### src/rtl/lab3_pattern_gen_pkg.sv
// Shared constants for the lab3 pattern generator: advance-mode encodings,
// ping-pong direction and the default LFSR feedback mask for an 8-bit pattern.
package lab3_pattern_pkg;

   typedef enum logic [2:0] {
      MODE_HOLD     = 3'd0,
      MODE_TOGGLE   = 3'd1,
      MODE_ROTL     = 3'd2,
      MODE_ROTR     = 3'd3,
      MODE_LFSR     = 3'd4,
      MODE_COUNT    = 3'd5,
      MODE_PINGPONG = 3'd6,
      MODE_RSVD     = 3'd7
   } mode_t;

   typedef enum logic {
      DIR_LEFT  = 1'b0,
      DIR_RIGHT = 1'b1
   } dir_t;

   // x^8+x^4+x^3+x^2+1 when feedback enters at bit 0: maximal length 255
   localparam logic [7:0] DEFAULT_TAPS = 8'hB8;
   localparam logic [7:0] DEFAULT_INIT = 8'b0101_0101;

endpackage

### src/rtl/lab3_pattern_gen_step_div.sv
// Step divider: counts enabled cycles and flags an advance every step_div+1.
// A mid-count drop of step_div below the count simply runs the counter round.
module lab3_step_div #(
   parameter int DIV_W = 4
) (
   input  logic             clk,
   input  logic             rst_n,
   input  logic             en,
   input  logic             clr,
   input  logic [DIV_W-1:0] step_div,
   output logic             adv
);

   logic [DIV_W-1:0] div_cnt;
   logic             match;

   assign match = (div_cnt == step_div);
   assign adv   = en && !clr && match;

   always_ff @(posedge clk or negedge rst_n) begin
      if (!rst_n) begin
         div_cnt <= '0;
      end else if (clr) begin
         div_cnt <= '0;
      end else if (en) begin
         if (match) begin
            div_cnt <= '0;
         end else begin
            div_cnt <= div_cnt + {{(DIV_W-1){1'b0}}, 1'b1};
         end
      end
   end

endmodule

### src/rtl/lab3_pattern_gen.sv
// Register-based pattern generator: q advances by the selected mode every
// step_div+1 enabled cycles; load reseeds, wrap flags a return to the seed.
//
// dir state | meaning
// ----------+------------------------------------------------
// DIR_LEFT  | ping-pong shifts toward the MSB (reset/load)
// DIR_RIGHT | ping-pong shifts toward the LSB
module lab3_pattern_gen
   import lab3_pattern_pkg::*;
#(
   parameter int               WIDTH = 8,
   parameter logic [WIDTH-1:0] INIT  = WIDTH'(DEFAULT_INIT),
   parameter logic [WIDTH-1:0] TAPS  = WIDTH'(DEFAULT_TAPS),
   parameter int               DIV_W = 4
) (
   input  logic             clk,
   input  logic             rst_n,
   input  logic             en,
   input  logic             load,
   input  logic [WIDTH-1:0] load_data,
   input  logic [2:0]       mode,
   input  logic [DIV_W-1:0] step_div,
   output logic [WIDTH-1:0] q,
   output logic             step,
   output logic             wrap
);

   localparam logic [WIDTH-1:0] ONE = WIDTH'(1);

   logic [WIDTH-1:0] seed;
   logic [WIDTH-1:0] q_nxt;
   dir_t             dir;
   dir_t             dir_nxt;
   logic             adv;
   logic             lfsr_fb;
   logic             wrap_ok;

   lab3_step_div #(
      .DIV_W    (DIV_W)
   ) u_step_div (
      .clk      (clk),
      .rst_n    (rst_n),
      .en       (en),
      .clr      (load),
      .step_div (step_div),
      .adv      (adv)
   );

   assign lfsr_fb = ^(q & TAPS);

   always_comb begin
      q_nxt   = q;
      dir_nxt = dir;
      wrap_ok = 1'b1;
      case (mode_t'(mode))
         MODE_HOLD: begin
            wrap_ok = 1'b0;
         end
         MODE_TOGGLE: begin
            q_nxt = ~q;
         end
         MODE_ROTL: begin
            q_nxt = {q[WIDTH-2:0], q[WIDTH-1]};
         end
         MODE_ROTR: begin
            q_nxt = {q[0], q[WIDTH-1:1]};
         end
         MODE_LFSR: begin
            // all-zero is the LFSR's dead state; kick it back to 1
            q_nxt = (q == '0) ? ONE : {q[WIDTH-2:0], lfsr_fb};
         end
         MODE_COUNT: begin
            q_nxt = q + ONE;
         end
         MODE_PINGPONG: begin
            if (dir == DIR_LEFT) begin
               if (q[WIDTH-1]) begin
                  dir_nxt = DIR_RIGHT;
                  q_nxt   = q >> 1;
               end else begin
                  q_nxt   = q << 1;
               end
            end else begin
               if (q[0]) begin
                  dir_nxt = DIR_LEFT;
                  q_nxt   = q << 1;
               end else begin
                  q_nxt   = q >> 1;
               end
            end
         end
         default: begin
            wrap_ok = 1'b0;
         end
      endcase
   end

   always_ff @(posedge clk or negedge rst_n) begin
      if (!rst_n) begin
         q    <= INIT;
         seed <= INIT;
         dir  <= DIR_LEFT;
         step <= 1'b0;
         wrap <= 1'b0;
      end else if (load) begin
         q    <= load_data;
         seed <= load_data;
         dir  <= DIR_LEFT;
         step <= 1'b0;
         wrap <= 1'b0;
      end else if (adv) begin
         q    <= q_nxt;
         dir  <= dir_nxt;
         step <= 1'b1;
         wrap <= wrap_ok && (q_nxt == seed);
      end else begin
         step <= 1'b0;
         wrap <= 1'b0;
      end
   end

endmodule
### config.mk
export PLATFORM = asap7
export DESIGN_NAME = lab3_pattern_gen
export DESIGN_NICKNAME = d
export VERILOG_FILES = /design/src/rtl/lab3_pattern_gen_pkg.sv /design/src/rtl/lab3_pattern_gen_step_div.sv /design/src/rtl/lab3_pattern_gen.sv
export SDC_FILE = /design/constraint.sdc
export NUM_CORES = 1
export LEC_CHECK = 0
export ABC_AREA = 1
export BUFFER_PORTS_ARGS = -buffer_cell BUFx4_ASAP7_75t_R
export CAP_MARGIN = 5
export CORE_MARGIN = 3
export CORE_UTILIZATION = 35
export CORNER = TC
export DETAILED_ROUTE_END_ITERATION = 12
export SLEW_MARGIN = 20
export SYNTH_ARGS = -nofsm -noshare
export SYNTH_HDL_FRONTEND = slang
export SYNTH_HIERARCHICAL = 1
export SYNTH_MINIMUM_KEEP_SIZE = 0
export SYNTH_SLANG_ARGS = --single-unit
### constraint.sdc
# times in ps, capacitances in fF
create_clock -name clk -period 425 [get_ports clk]
set_input_delay 21.25 -clock clk [delete_from_list [all_inputs] [get_ports clk]]
set_output_delay 21.25 -clock clk [all_outputs]
set_load 1 [all_outputs]
==> flow_metrics.py, run 1 <==
metrics = {
    "outcome": {
        "status": "complete, no violations",
    },
    "sta": {
        "rsz0062_at_grt": "no",
        "slew_headroom_pct": 63.1,
        "tightest_slew_ps": 118,
        "fin_crit_ps": 357,
        "setup_viol_count_final": 0,
        "setup_ws_ps": 68.3,
        "finalSetupTns_ps": 0,
        "fin_skew_ps": 5.99,
        "period_share_pct": 83.9,
        "slew_violations": 0,
        "hold_viol_final": 0,
        "fmax_ghz": 2.80,
    },
    "cells_and_area": {
        "layout.cells.non_filler": 439,
        "drive_gt1_share_pct": 24.9,
        "fillers": 588,
        "final-seq-area_um2": 8.72,
        "multi_input_area_um2": 25.5,
        "nNetsFinal": 385,
        "fin_util_pct": 41.9,
        "antenna_cells": 0,
        "syn_to_final_growth_pct": 13.4,
    },
    "global_route": {
        "track_usage_pct": 4.00,
        "grt_max_degree": 24,
        "grt_pass1_wl_um": 1380,
        "grt_pass1_vias": 2616,
        "grt.overflow.total": 0,
    },
    "setup_path": {
        "rr_startpoint": "q[7]$_DFFE_PN0P_",
        "arrival_ps": 397,
        "cp_cell_sequence": "INVx5 > NAND2x1 > NAND2x2 > NOR2x2 > OAI21x1 > NAND2x1 > NOR2x1 > AOI21x1 > NAND2x1 > NOR2x1 > NAND3x1 > NOR2x1",
        "critPathMaxStageDelay_ps": 112,
        "startpoint": "q[7]$_DFFE_PN0P_",
        "crit_required_ps": 465,
        "crit_fanout": 9,
        "cp-start-kind": "flip-flop",
        "endpoint_kind": "flip-flop",
        "reg2reg_depth": 12,
        "crit_type": "flip-flop to flip-flop",
        "slowest_stage": "DFFASRHQNx1",
    },
    "cts": {
        "clock-sinks": 23,
        "root_buffer": "BUFx2",
        "clk_pin_slew_ps": 45,
        "cts_tree": "done",
        "post-cts-setup-buffer-count": 0,
        "hold_buffers": 4,
        "clk-insertion-delay-late_ps": 52,
        "cts_buffers": 3,
        "h-tree-depth": 1,
        "cts_buffer_depth": 2,
        "ctsResizeCount": 0,
    },
    "die": {
        "die_x_um": 16.5,
        "initial_core_util_pct": 37.0,
        "ios": 29,
        "dieArea_um2": 272,
        "core_area_um2": 104,
        "row_count": 37,
        "die_h_um": 16.5,
    },
    "routing": {
        "post_drt_wl_per_cell_um": 2.01,
        "wl_um": 884,
        "drc_errors": 0,
        "dr_total_vias": 2711,
        "detail_route.iter0.violations": 54,
        "via_per_inst": 6.18,
        "ant_nets": 0,
        "first_pass_iters": 4,
    },
    "power_and_ir_drop": {
        "ir_worst_vdd_uv": 1640,
        "power_density_nw_per_um2": 4840,
        "p_leak_uw": 0.0293,
    },
    "placed_design": {
        "dpl.cell_count": 431,
        "dp_worst_setup_slack_ps": 76.8,
        "hpwl_um": 724,
        "portBuffers": 28,
        "gp_congestion": 0.588,
    },
    "logic_synthesis": {
        "ys_ff_latch": 23,
        "synth_cells": 318,
        "syn_area_per_cell_um2": 0.121,
        "synth.yosys.seq_area_share_pct": 22.6,
        "ys_warn_count": 33,
        "synth_top_area_share_pct": 22.6,
        "synth_top_area_cell": "DFFASRHQNx1",
        "synth_area_um2": 38.5,
        "synthTopCellsByArea": "DFFASRHQNx1, NOR2x1, NAND2x1",
        "synth.distinct_cells": 34,
    },
    "hold_path": {
        "whs_path_depth": 3,
        "min_path_type": "input pin to flip-flop",
        "holdCritStartpoint": "load_data[7]",
    },
    "flow_run": {
        "cap_viol_max_count": 0,
    },
}
## cells by family after synthesis
| logic type | synth area share, % |
|---|---|
| AOI/OAI and AO/OA | 20.7 |
| xor gates and xnor gates | 4.69 |
| and+or+nand+nor | 41.0 |
| other | 0.227 |
| DFF | 22.6 |
| buffers and inverters | 10.8 |
## synth_stat cells
| library cell | number |
|---|---|
| NAND2x2 | 5 |
| BUFx4f | 3 |
| INVx5 | 2 |
| NOR2x2 | 8 |
| OR3x1 | 2 |
| BUFx2 | 3 |
| AND2x2 | 14 |
| XNOR2x1 | 3 |
| INVx3 | 2 |
| XOR2x2 | 6 |
| XNOR2x2 | 2 |
| TIEHIx1 | 2 |
| AOI21x1 | 18 |
| NOR3x2 | 1 |
| AOI211x1 | 1 |
| BUFx6f | 5 |
| NAND2x1 | 47 |
| BUFx3 | 2 |
| OAI21x1 | 22 |
| AO32x1 | 1 |
| OA21x2 | 4 |
| DFFASRHQNx1 | 23 |
| INVx4 | 2 |
| NOR3x1 | 12 |
| AOI221x1 | 1 |
| AND3x1 | 3 |
| BUFx12f | 1 |
| AOI22x1 | 1 |
| NOR2x1 | 49 |
| AO21x1 | 14 |
| INVx2 | 5 |
| NAND3x1 | 10 |
| INVx1 | 37 |
| AO221x1 | 7 |
## worst max-delay path, delay by kind of cell, from the launching register on
family,cells,cell delay (ps)
AND/OR/NAND/NOR,9,169
AO/OA/AOI/OAI,2,29
flip-flops,1,112
buffers and inverters,1,29
## registers in the layout (all words and copies together) (netlist names)
| register | count |
|---|---|
| dir | 1 |
| u_step_div/div_cnt | 4 |
| q | 8 |
| seed | 8 |
| wrap | 1 |
| step | 1 |
## final timing paths
kind                                                endpoint  slack, ps
min in group asynchronous  u_step_div/div_cnt[2]$_DFFE_PN0P_         15
max                                           wrap$_DFF_PN0_         68
max in group asynchronous                seed[0]$_DFFE_PN1P_        346
max reg2reg                                   wrap$_DFF_PN0_         68
min reg2reg                u_step_div/div_cnt[0]$_DFFE_PN0P_         71
min                                      seed[7]$_DFFE_PN0P_          5
## cells in the final DEF, fill, tap and decap left out, types with 2 or more instances in the layout
cell type / count
INVx2: 5
NAND2x2: 5
BUFx3: 4
BUFx4: 28
NAND3x1: 10
INVx1: 37
AND3x1: 3
NOR2x2: 8
AOI21x1: 18
INVx4: 3
XNOR2x2: 2
BUFx2: 7
XNOR2x1: 3
XOR2x2: 6
DFFASRHQNx1: 23
AND2x2: 14
NOR2x1: 49
OAI21x1: 22
AO221x1: 7
NOR3x1: 12
AO21x1: 14
INVx3: 2
NAND2x1: 47
INVx5: 2
OR3x1: 2
TIEHIx1: 23
OA21x2: 4
## power breakdown
group,internal (uW),switching (uW)
combinational,46.0,63.2
sequential,56.4,15.5
clock,8.53,21.7
total,111,100
## layout make-up
cell class	count	share of cell area, %
multi-input cells	231	58.5
flip-flops and latches	23	20.0
repair buffers	36	8.01
inverters	48	5.58
well taps	74	4.94
tie cells	23	2.30
clock buffers	3	0.501
clock inverters	1	0.200
## metal layers
| metal | vias to the layer above | share of wire (%) | global-route usage, % | routed length [um] |
|---|---|---|---|---|
| M1 | 1070 | - | - | - |
| M2 | 1478 | 39 | 8.60 | 347 |
| M3 | 135 | 50 | 8.16 | 438 |
| M4 | 28 | 7.5 | 1.56 | 66 |
| M5 | 0 | 3.6 | 0.974 | 32 |
| M6 | 0 | 0 | 0 | 0 |
| M7 | - | 0 | 0 | 0 |
## per-stage QoR
stage	area (um^2)	power, uW	hold slack (ps)
4_1_cts	43.7	213	4.32
2_1_floorplan	39.4	166	-5.42
3_3_place_gp	43.1	182	35.5
6_report	43.7	211	4.53
5_1_grt	43.7	221	2.43
3_5_place_dp	43.1	183	35.9
Power figures use the tool's default switching activity.
==> run 2, diff against run 1 <==
--- a/config.mk
+++ b/config.mk
@@ -5,7 +5,7 @@
 export SDC_FILE = /design/constraint.sdc
 export NUM_CORES = 1
 export LEC_CHECK = 0
-export ABC_AREA = 1
+export ABC_AREA = 0
 export BUFFER_PORTS_ARGS = -buffer_cell BUFx4_ASAP7_75t_R
 export CAP_MARGIN = 5
 export CORE_MARGIN = 3
==> constraint.sdc (replaced) <==
# times in ps, capacitances in fF
create_clock -name clk -period 290 [get_ports clk]
set_input_delay 14.5 -clock clk [delete_from_list [all_inputs] [get_ports clk]]
set_output_delay 14.5 -clock clk [all_outputs]
set_load 1 [all_outputs]
==> run 2 against run 1 <==
  * The run now ends with negative setup slack unresolved
  * Wire length fell by 2.4%
  * Core utilization rose by 9.1 points
  * Clock skew rose by 0.47 ps
  * Count of clock-buffer cells in the layout rose by 1
  * Sequential cell count did not move
  * Critical path type unchanged
  * Largest power group unchanged
==> flow_metrics.py, run 2 <==
metrics = {
    "sta": {
        "fin_skew_ps": 6.46,
        "setup_viol_count_final": 7,
        "tightest_slew_ps": 123,
        "slew_headroom_pct": 61.4,
        "slew_violations": 0,
        "hold_viol_final": 0,
        "setup_ws_ps": -53.1,
        "fin_crit_ps": 343,
        "fmax_ghz": 2.91,
        "rsz0062_at_grt": "yes",
        "period_share_pct": 118,
    },
    "logic_synthesis": {
        "synthTopCellsByArea": "DFFASRHQNx1, AO21x1, OR3x1",
        "ys.flop_type": "DFFASRHQNx1",
        "synth_top_area_cell": "DFFASRHQNx1",
        "yosysMostFrequentCell": "AO21x1",
        "ys_warn_count": 33,
        "synth-simple-area-share_pct": 31.4,
        "synth-async-reset-ratio_pct": 100,
        "synth_compound_gate_area_share_pct": 24.2,
        "synth_area_um2": 31.9,
        "synth.distinct_cells": 36,
        "synth_comb_area_leader": "simple AND/OR/NAND/NOR gates",
        "yosys-top-cells-count": "AO21x1, OR3x1, DFFASRHQNx1",
        "synthXorXnorAreaFrac_pct": 7.18,
        "synth_top_area_share_pct": 27.4,
        "ys_ff_latch": 23,
        "synth_fa_ha_area_share_pct": 0,
        "synth_cells": 260,
        "synth.yosys.seq_area_share_pct": 27.4,
        "syn_area_per_cell_um2": 0.123,
    },
    "setup_path": {
        "crit_type": "flip-flop to flip-flop",
        "crit_fanout": 7,
        "crit_required_ps": 323,
        "endpoint_kind": "flip-flop",
        "cp-start-kind": "flip-flop",
        "arrival_ps": 376,
    },
    "hold_path": {
        "min_path_type": "input pin to flip-flop",
    },
    "die": {
        "dieArea_um2": 242,
        "initial_core_util_pct": 36.5,
        "row_count": 34,
        "ios": 29,
        "core_area_um2": 87.2,
        "die_x_um": 15.5,
        "die_h_um": 15.5,
    },
    "cts": {
        "root_buffer": "BUFx2",
        "clock-sinks": 23,
        "h-tree-depth": 1,
        "clk-insertion-delay-late_ps": 52,
        "cts_buffers": 3,
        "cts_buffer_depth": 2,
        "cts_tree": "done",
        "clk_pin_slew_ps": 43,
    },
    "cells_and_area": {
        "layout_commonest_cell": "BUFx3",
        "antenna_cells": 0,
        "drive_gt1_share_pct": 49.2,
        "mostFrequentLayoutCells": "BUFx3, AO21x1, BUFx4, OR3x1",
        "nNetsFinal": 400,
        "syn_to_final_growth_pct": 39.6,
        "fin_util_pct": 51.0,
        "fillers": 483,
        "postLayoutCellArea_um2": 44.5,
        "reg_top3": "q (8), seed (8), u_step_div/div_cnt (4)",
    },
    "routing": {
        "wl_um": 863,
        "drc_errors": 0,
        "detail_route.iter0.violations": 73,
        "dr_total_vias": 2940,
        "post_drt_wl_per_cell_um": 1.93,
        "ant_nets": 0,
        "via_per_inst": 6.56,
        "first_pass_iters": 4,
    },
    "global_route": {
        "grt.busiest_layer": "M2",
        "grt_pass1_wl_um": 1350,
        "gr-usage-m2_pct": 9.68,
        "track_usage_pct": 4.22,
        "grt_max_degree": 24,
        "grt_use_m4_pct": 1.14,
        "grt_pass1_vias": 2678,
        "grt.overflow.total": 0,
        "use_m3_pct": 8.24,
    },
    "outcome": {
        "status": "complete, but fails checks",
        "violations": "negative setup slack",
    },
    "flow_run": {
        "cap_viol_max_count": 0,
    },
    "placed_design": {
        "gp_congestion": 0.586,
        "hpwl_um": 713,
        "portBuffers": 28,
        "placed_cell_area_um2": 42.2,
    },
    "power_and_ir_drop": {
        "p_leak_uw": 0.0380,
        "ir_worst_vdd_uv": 2050,
        "power_density_nw_per_um2": 6520,
    },
}
## run 2: worst max-delay path, stage by stage, from the launching register on
cell         delay [ps]
DFFASRHQNx1          83
OR4x2                65
OR3x1                39
NAND2x1              18
AO21x1               21
AND4x2               38
XNOR2x1              24
AND5x2               34
## run 2: worst paths after layout
kind	from	end	slack, ps	cells after the start
setup / recovery	q[1]$_DFFE_PN0P_	wrap$_DFF_PN0_	-53	7
hold / removal	load_data[4]	q[4]$_DFFE_PN1P_	2	3
setup reg to reg	q[1]$_DFFE_PN0P_	wrap$_DFF_PN0_	-53	7
hold reg to reg	seed[1]$_DFFE_PN0P_	seed[1]$_DFFE_PN0P_	59	1
max in group asynchronous	rst_n	q[2]$_DFFE_PN1P_	215	3
min in group asynchronous	rst_n	q[5]$_DFFE_PN0P_	8	3
## run 2: layout make-up
| cell class | instances | area, um^2 | area share (%) |
|---|---|---|---|
| inverter | 23 | 1.11 | 2.49 |
| clock buffer | 4 | 0.423 | 0.950 |
| timing repair buffer | 114 | 10.8 | 24.3 |
| sequential | 23 | 8.72 | 19.6 |
| tap | 68 | 1.98 | 4.46 |
| multi-input combinational | 193 | 20.4 | 45.9 |
| tie | 23 | 1.01 | 2.26 |
## run 2: routing by layer
layer | up-vias | routed length [um]
M1 | 1134 | -
M7 | - | 0
M2 | 1594 | 331
M4 | 28 | 77
M6 | 0 | 0
M3 | 182 | 414
M5 | 2 | 39
## run 2: timing repair
item | in CTS | in global routing
pin swaps | 19 | 16
hold buffers | 9 | 1
hold endpoints to repair | 34 | 2
resized for setup | 4 | 3
setup endpoints to repair | 7 | 8
setup buffers | 6 | 2
## run 2: kinds of logic (layout without fill, tap and decap cells)
logic type	Yosys count	in the layout
and+or+nand+nor	106	106
AOI/OAI and AO/OA	73	73
buffers and inverters	42	141
DFF	23	23
xor gates and xnor gates	14	14
other	2	23
## run 2: power breakdown
part	internal (uW)	switching, uW	total, uW
logic	85.7	66.9	153
clock network	25.1	29.7	54.9
registers	75.7	6.74	82.5
## run 2: stage by stage
stage	TNS [ps]	std cells	hold slack, ps	setup WS (ps)	total power (uW)
2_1_floorplan	-46.3	281	-12.2	-35.6	183
3_3_place_gp	-107	426	26.4	-44.9	229
3_5_place_dp	-114	426	28.0	-49.9	230
4_1_cts	-145	445	0.623	-52.7	291
5_1_grt	-204	448	0.0791	-60.9	301
6_report	-149	448	1.55	-53.1	290
==> run 3, diff against run 2 <==
--- a/config.mk
+++ b/config.mk
@@ -7,11 +7,12 @@
 export LEC_CHECK = 0
 export ABC_AREA = 0
 export BUFFER_PORTS_ARGS = -buffer_cell BUFx4_ASAP7_75t_R
-export CAP_MARGIN = 5
+export CAP_MARGIN = 20
 export CORE_MARGIN = 3
-export CORE_UTILIZATION = 35
+export CORE_UTILIZATION = 33
 export CORNER = TC
 export DETAILED_ROUTE_END_ITERATION = 12
+export SKIP_CTS_REPAIR_TIMING = 1
 export SLEW_MARGIN = 20
 export SYNTH_ARGS = -nofsm -noshare
 export SYNTH_HDL_FRONTEND = slang
==> run 3 against run 2 <==
  * Final cell count up 1.3%
  * Critical path depth did not move
  * Largest power group unchanged
  * Maximum frequency increased by 1.3%
  * Worst hold slack better by 0.11 ps
  * Clock skew is 1.4 ps lower
  * Via count grew 2.0%
  * Register-to-register slack better by 4 ps
  * The flow still finishes with violations (negative setup slack)
  * First-iteration DRC count decreased by 45%
  * Largest cell class unchanged
==> flow_metrics.py, run 3 (synthesis results as in run 2) <==
metrics = {
    "outcome": {
        "status": "complete, but fails checks",
        "violations": "negative setup slack",
    },
    "routing": {
        "post_drt_wl_per_cell_um": 1.92,
        "first_pass_iters": 4,
        "wl_um": 873,
        "ant_nets": 0,
        "drc_errors": 0,
        "dr_total_vias": 3000,
        "detail_route.iter0.violations": 40,
        "via_per_inst": 6.61,
    },
    "sta": {
        "slew_violations": 0,
        "rsz0062_at_grt": "yes",
        "hold-worst-slack_ps": 1.66,
        "tightest_slew_ps": 121,
        "finalSetupTns_ps": -162,
        "slew_headroom_pct": 62.2,
        "setup_viol_count_final": 7,
        "fin_crit_ps": 339,
        "fmax_ghz": 2.95,
        "fin_skew_ps": 5.03,
        "period_share_pct": 117,
        "hold_viol_final": 0,
        "setup_ws_ps": -48.6,
    },
    "hold_path": {
        "min_path_type": "input pin to flip-flop",
        "holdCritStartpoint": "load_data[5]",
        "whs_endpoint": "q[5]$_DFFE_PN0P_",
        "whs_path_depth": 3,
    },
    "setup_path": {
        "reg2reg_depth": 7,
        "r2r_slack_ps": -49,
        "cp-start-kind": "flip-flop",
        "crit_fanout": 7,
        "rr_startpoint": "q[2]$_DFFE_PN1P_",
        "crit_type": "flip-flop to flip-flop",
        "endpoint_kind": "flip-flop",
        "crit_required_ps": 323,
        "r2r_end": "wrap$_DFF_PN0_",
        "arrival_ps": 372,
    },
    "global_route": {
        "grt_max_degree": 24,
        "grt.overflow.total": 0,
        "track_usage_pct": 4.00,
        "grt_pass1_vias": 2572,
        "grt_pass1_wl_um": 1310,
    },
    "cells_and_area": {
        "layout_commonest_cell": "BUFx3",
        "nNetsFinal": 404,
        "syn_to_final_growth_pct": 40.5,
        "mostFrequentLayoutCells": "BUFx3, AO21x1, BUFx4, OR3x1",
        "antenna_cells": 0,
        "reg_top3": "q (8), seed (8), u_step_div/div_cnt (4)",
        "layout.cells.non_filler": 454,
        "drive_gt1_share_pct": 49.7,
        "fin_util_pct": 48.5,
        "fillers": 524,
    },
    "power_and_ir_drop": {
        "ir_worst_vdd_uv": 1630,
        "p_leak_uw": 0.0385,
        "power_density_nw_per_um2": 6220,
    },
    "flow_run": {
        "cap_viol_max_count": 0,
    },
    "die": {
        "die_h_um": 15.8,
        "core_area_um2": 92.4,
        "die_x_um": 15.8,
        "dieArea_um2": 250,
        "row_count": 35,
        "ios": 29,
        "initial_core_util_pct": 34.5,
    },
    "placed_design": {
        "dpl.cell_count": 428,
        "portBuffers": 28,
        "dp_worst_setup_slack_ps": -46.9,
        "gp_congestion": 0.588,
        "hpwl_um": 691,
    },
    "cts": {
        "cts_tree": "done",
        "h-tree-depth": 1,
        "clk_pin_slew_ps": 40,
        "clk-insertion-delay-late_ps": 49,
        "clock-sinks": 23,
        "cts_buffers": 3,
        "cts_buffer_depth": 2,
        "root_buffer": "BUFx2",
    },
}
-- run 3: per-layer routing --
metal	GRT usage [%]	vias up	routed length [um]
M1	-	1142	-
M2	8.63	1643	310
M3	8.06	188	431
M4	1.29	27	84
M5	1.33	0	47
M6	0	0	0
M7	0	-	0
-- run 3: layout make-up --
type | instances | area (um^2) | share of cell area [%]
flip-flops and latches | 23 | 8.72 | 19.5
repair buffers | 118 | 11.2 | 25.0
clock buffers | 4 | 0.292 | 0.651
well taps | 70 | 2.04 | 4.56
inverters | 23 | 1.09 | 2.44
multi-input cells | 193 | 20.4 | 45.6
tie cells | 23 | 1.01 | 2.25
-- run 3: worst max path at each step --
stage,end,start,slack (ps),cells past startpoint
after global placement,wrap$_DFF_PN0_,q[2]$_DFFE_PN1P_,-47,7
final,wrap$_DFF_PN0_,q[2]$_DFFE_PN1P_,-49,7
after detailed placement,wrap$_DFF_PN0_,q[2]$_DFFE_PN1P_,-47,7
after CTS,wrap$_DFF_PN0_,q[2]$_DFFE_PN1P_,-53,7
after floorplan,wrap$_DFF_PN0_,q[3]$_DFFE_PN0P_,-36,8
after global routing,wrap$_DFF_PN0_,q[0]$_DFFE_PN1P_,-56,9
-- run 3: critical path, stage by stage, from the launching register on --
cell	delay [ps]
DFFASRHQNx1	86
OR4x2	65
OR3x1	38
NAND2x1	15
AO21x1	21
AND4x2	38
XNOR2x1	24
AND5x2	34
-- run 3: report_power, final --
part	internal (uW)	switching (uW)	total (uW)
clock	14.1	28.0	42.1
sequential	75.8	7.62	83.4
combinational	86.4	66.7	153
-- run 3: metrics by stage --
stage | cell area (um^2) | total power [uW]
final | 44.8 | 279
after global routing | 44.8 | 289
after CTS | 42.5 | 269
after detailed placement | 42.2 | 228
after global placement | 42.2 | 228
after floorplan | 33.1 | 183
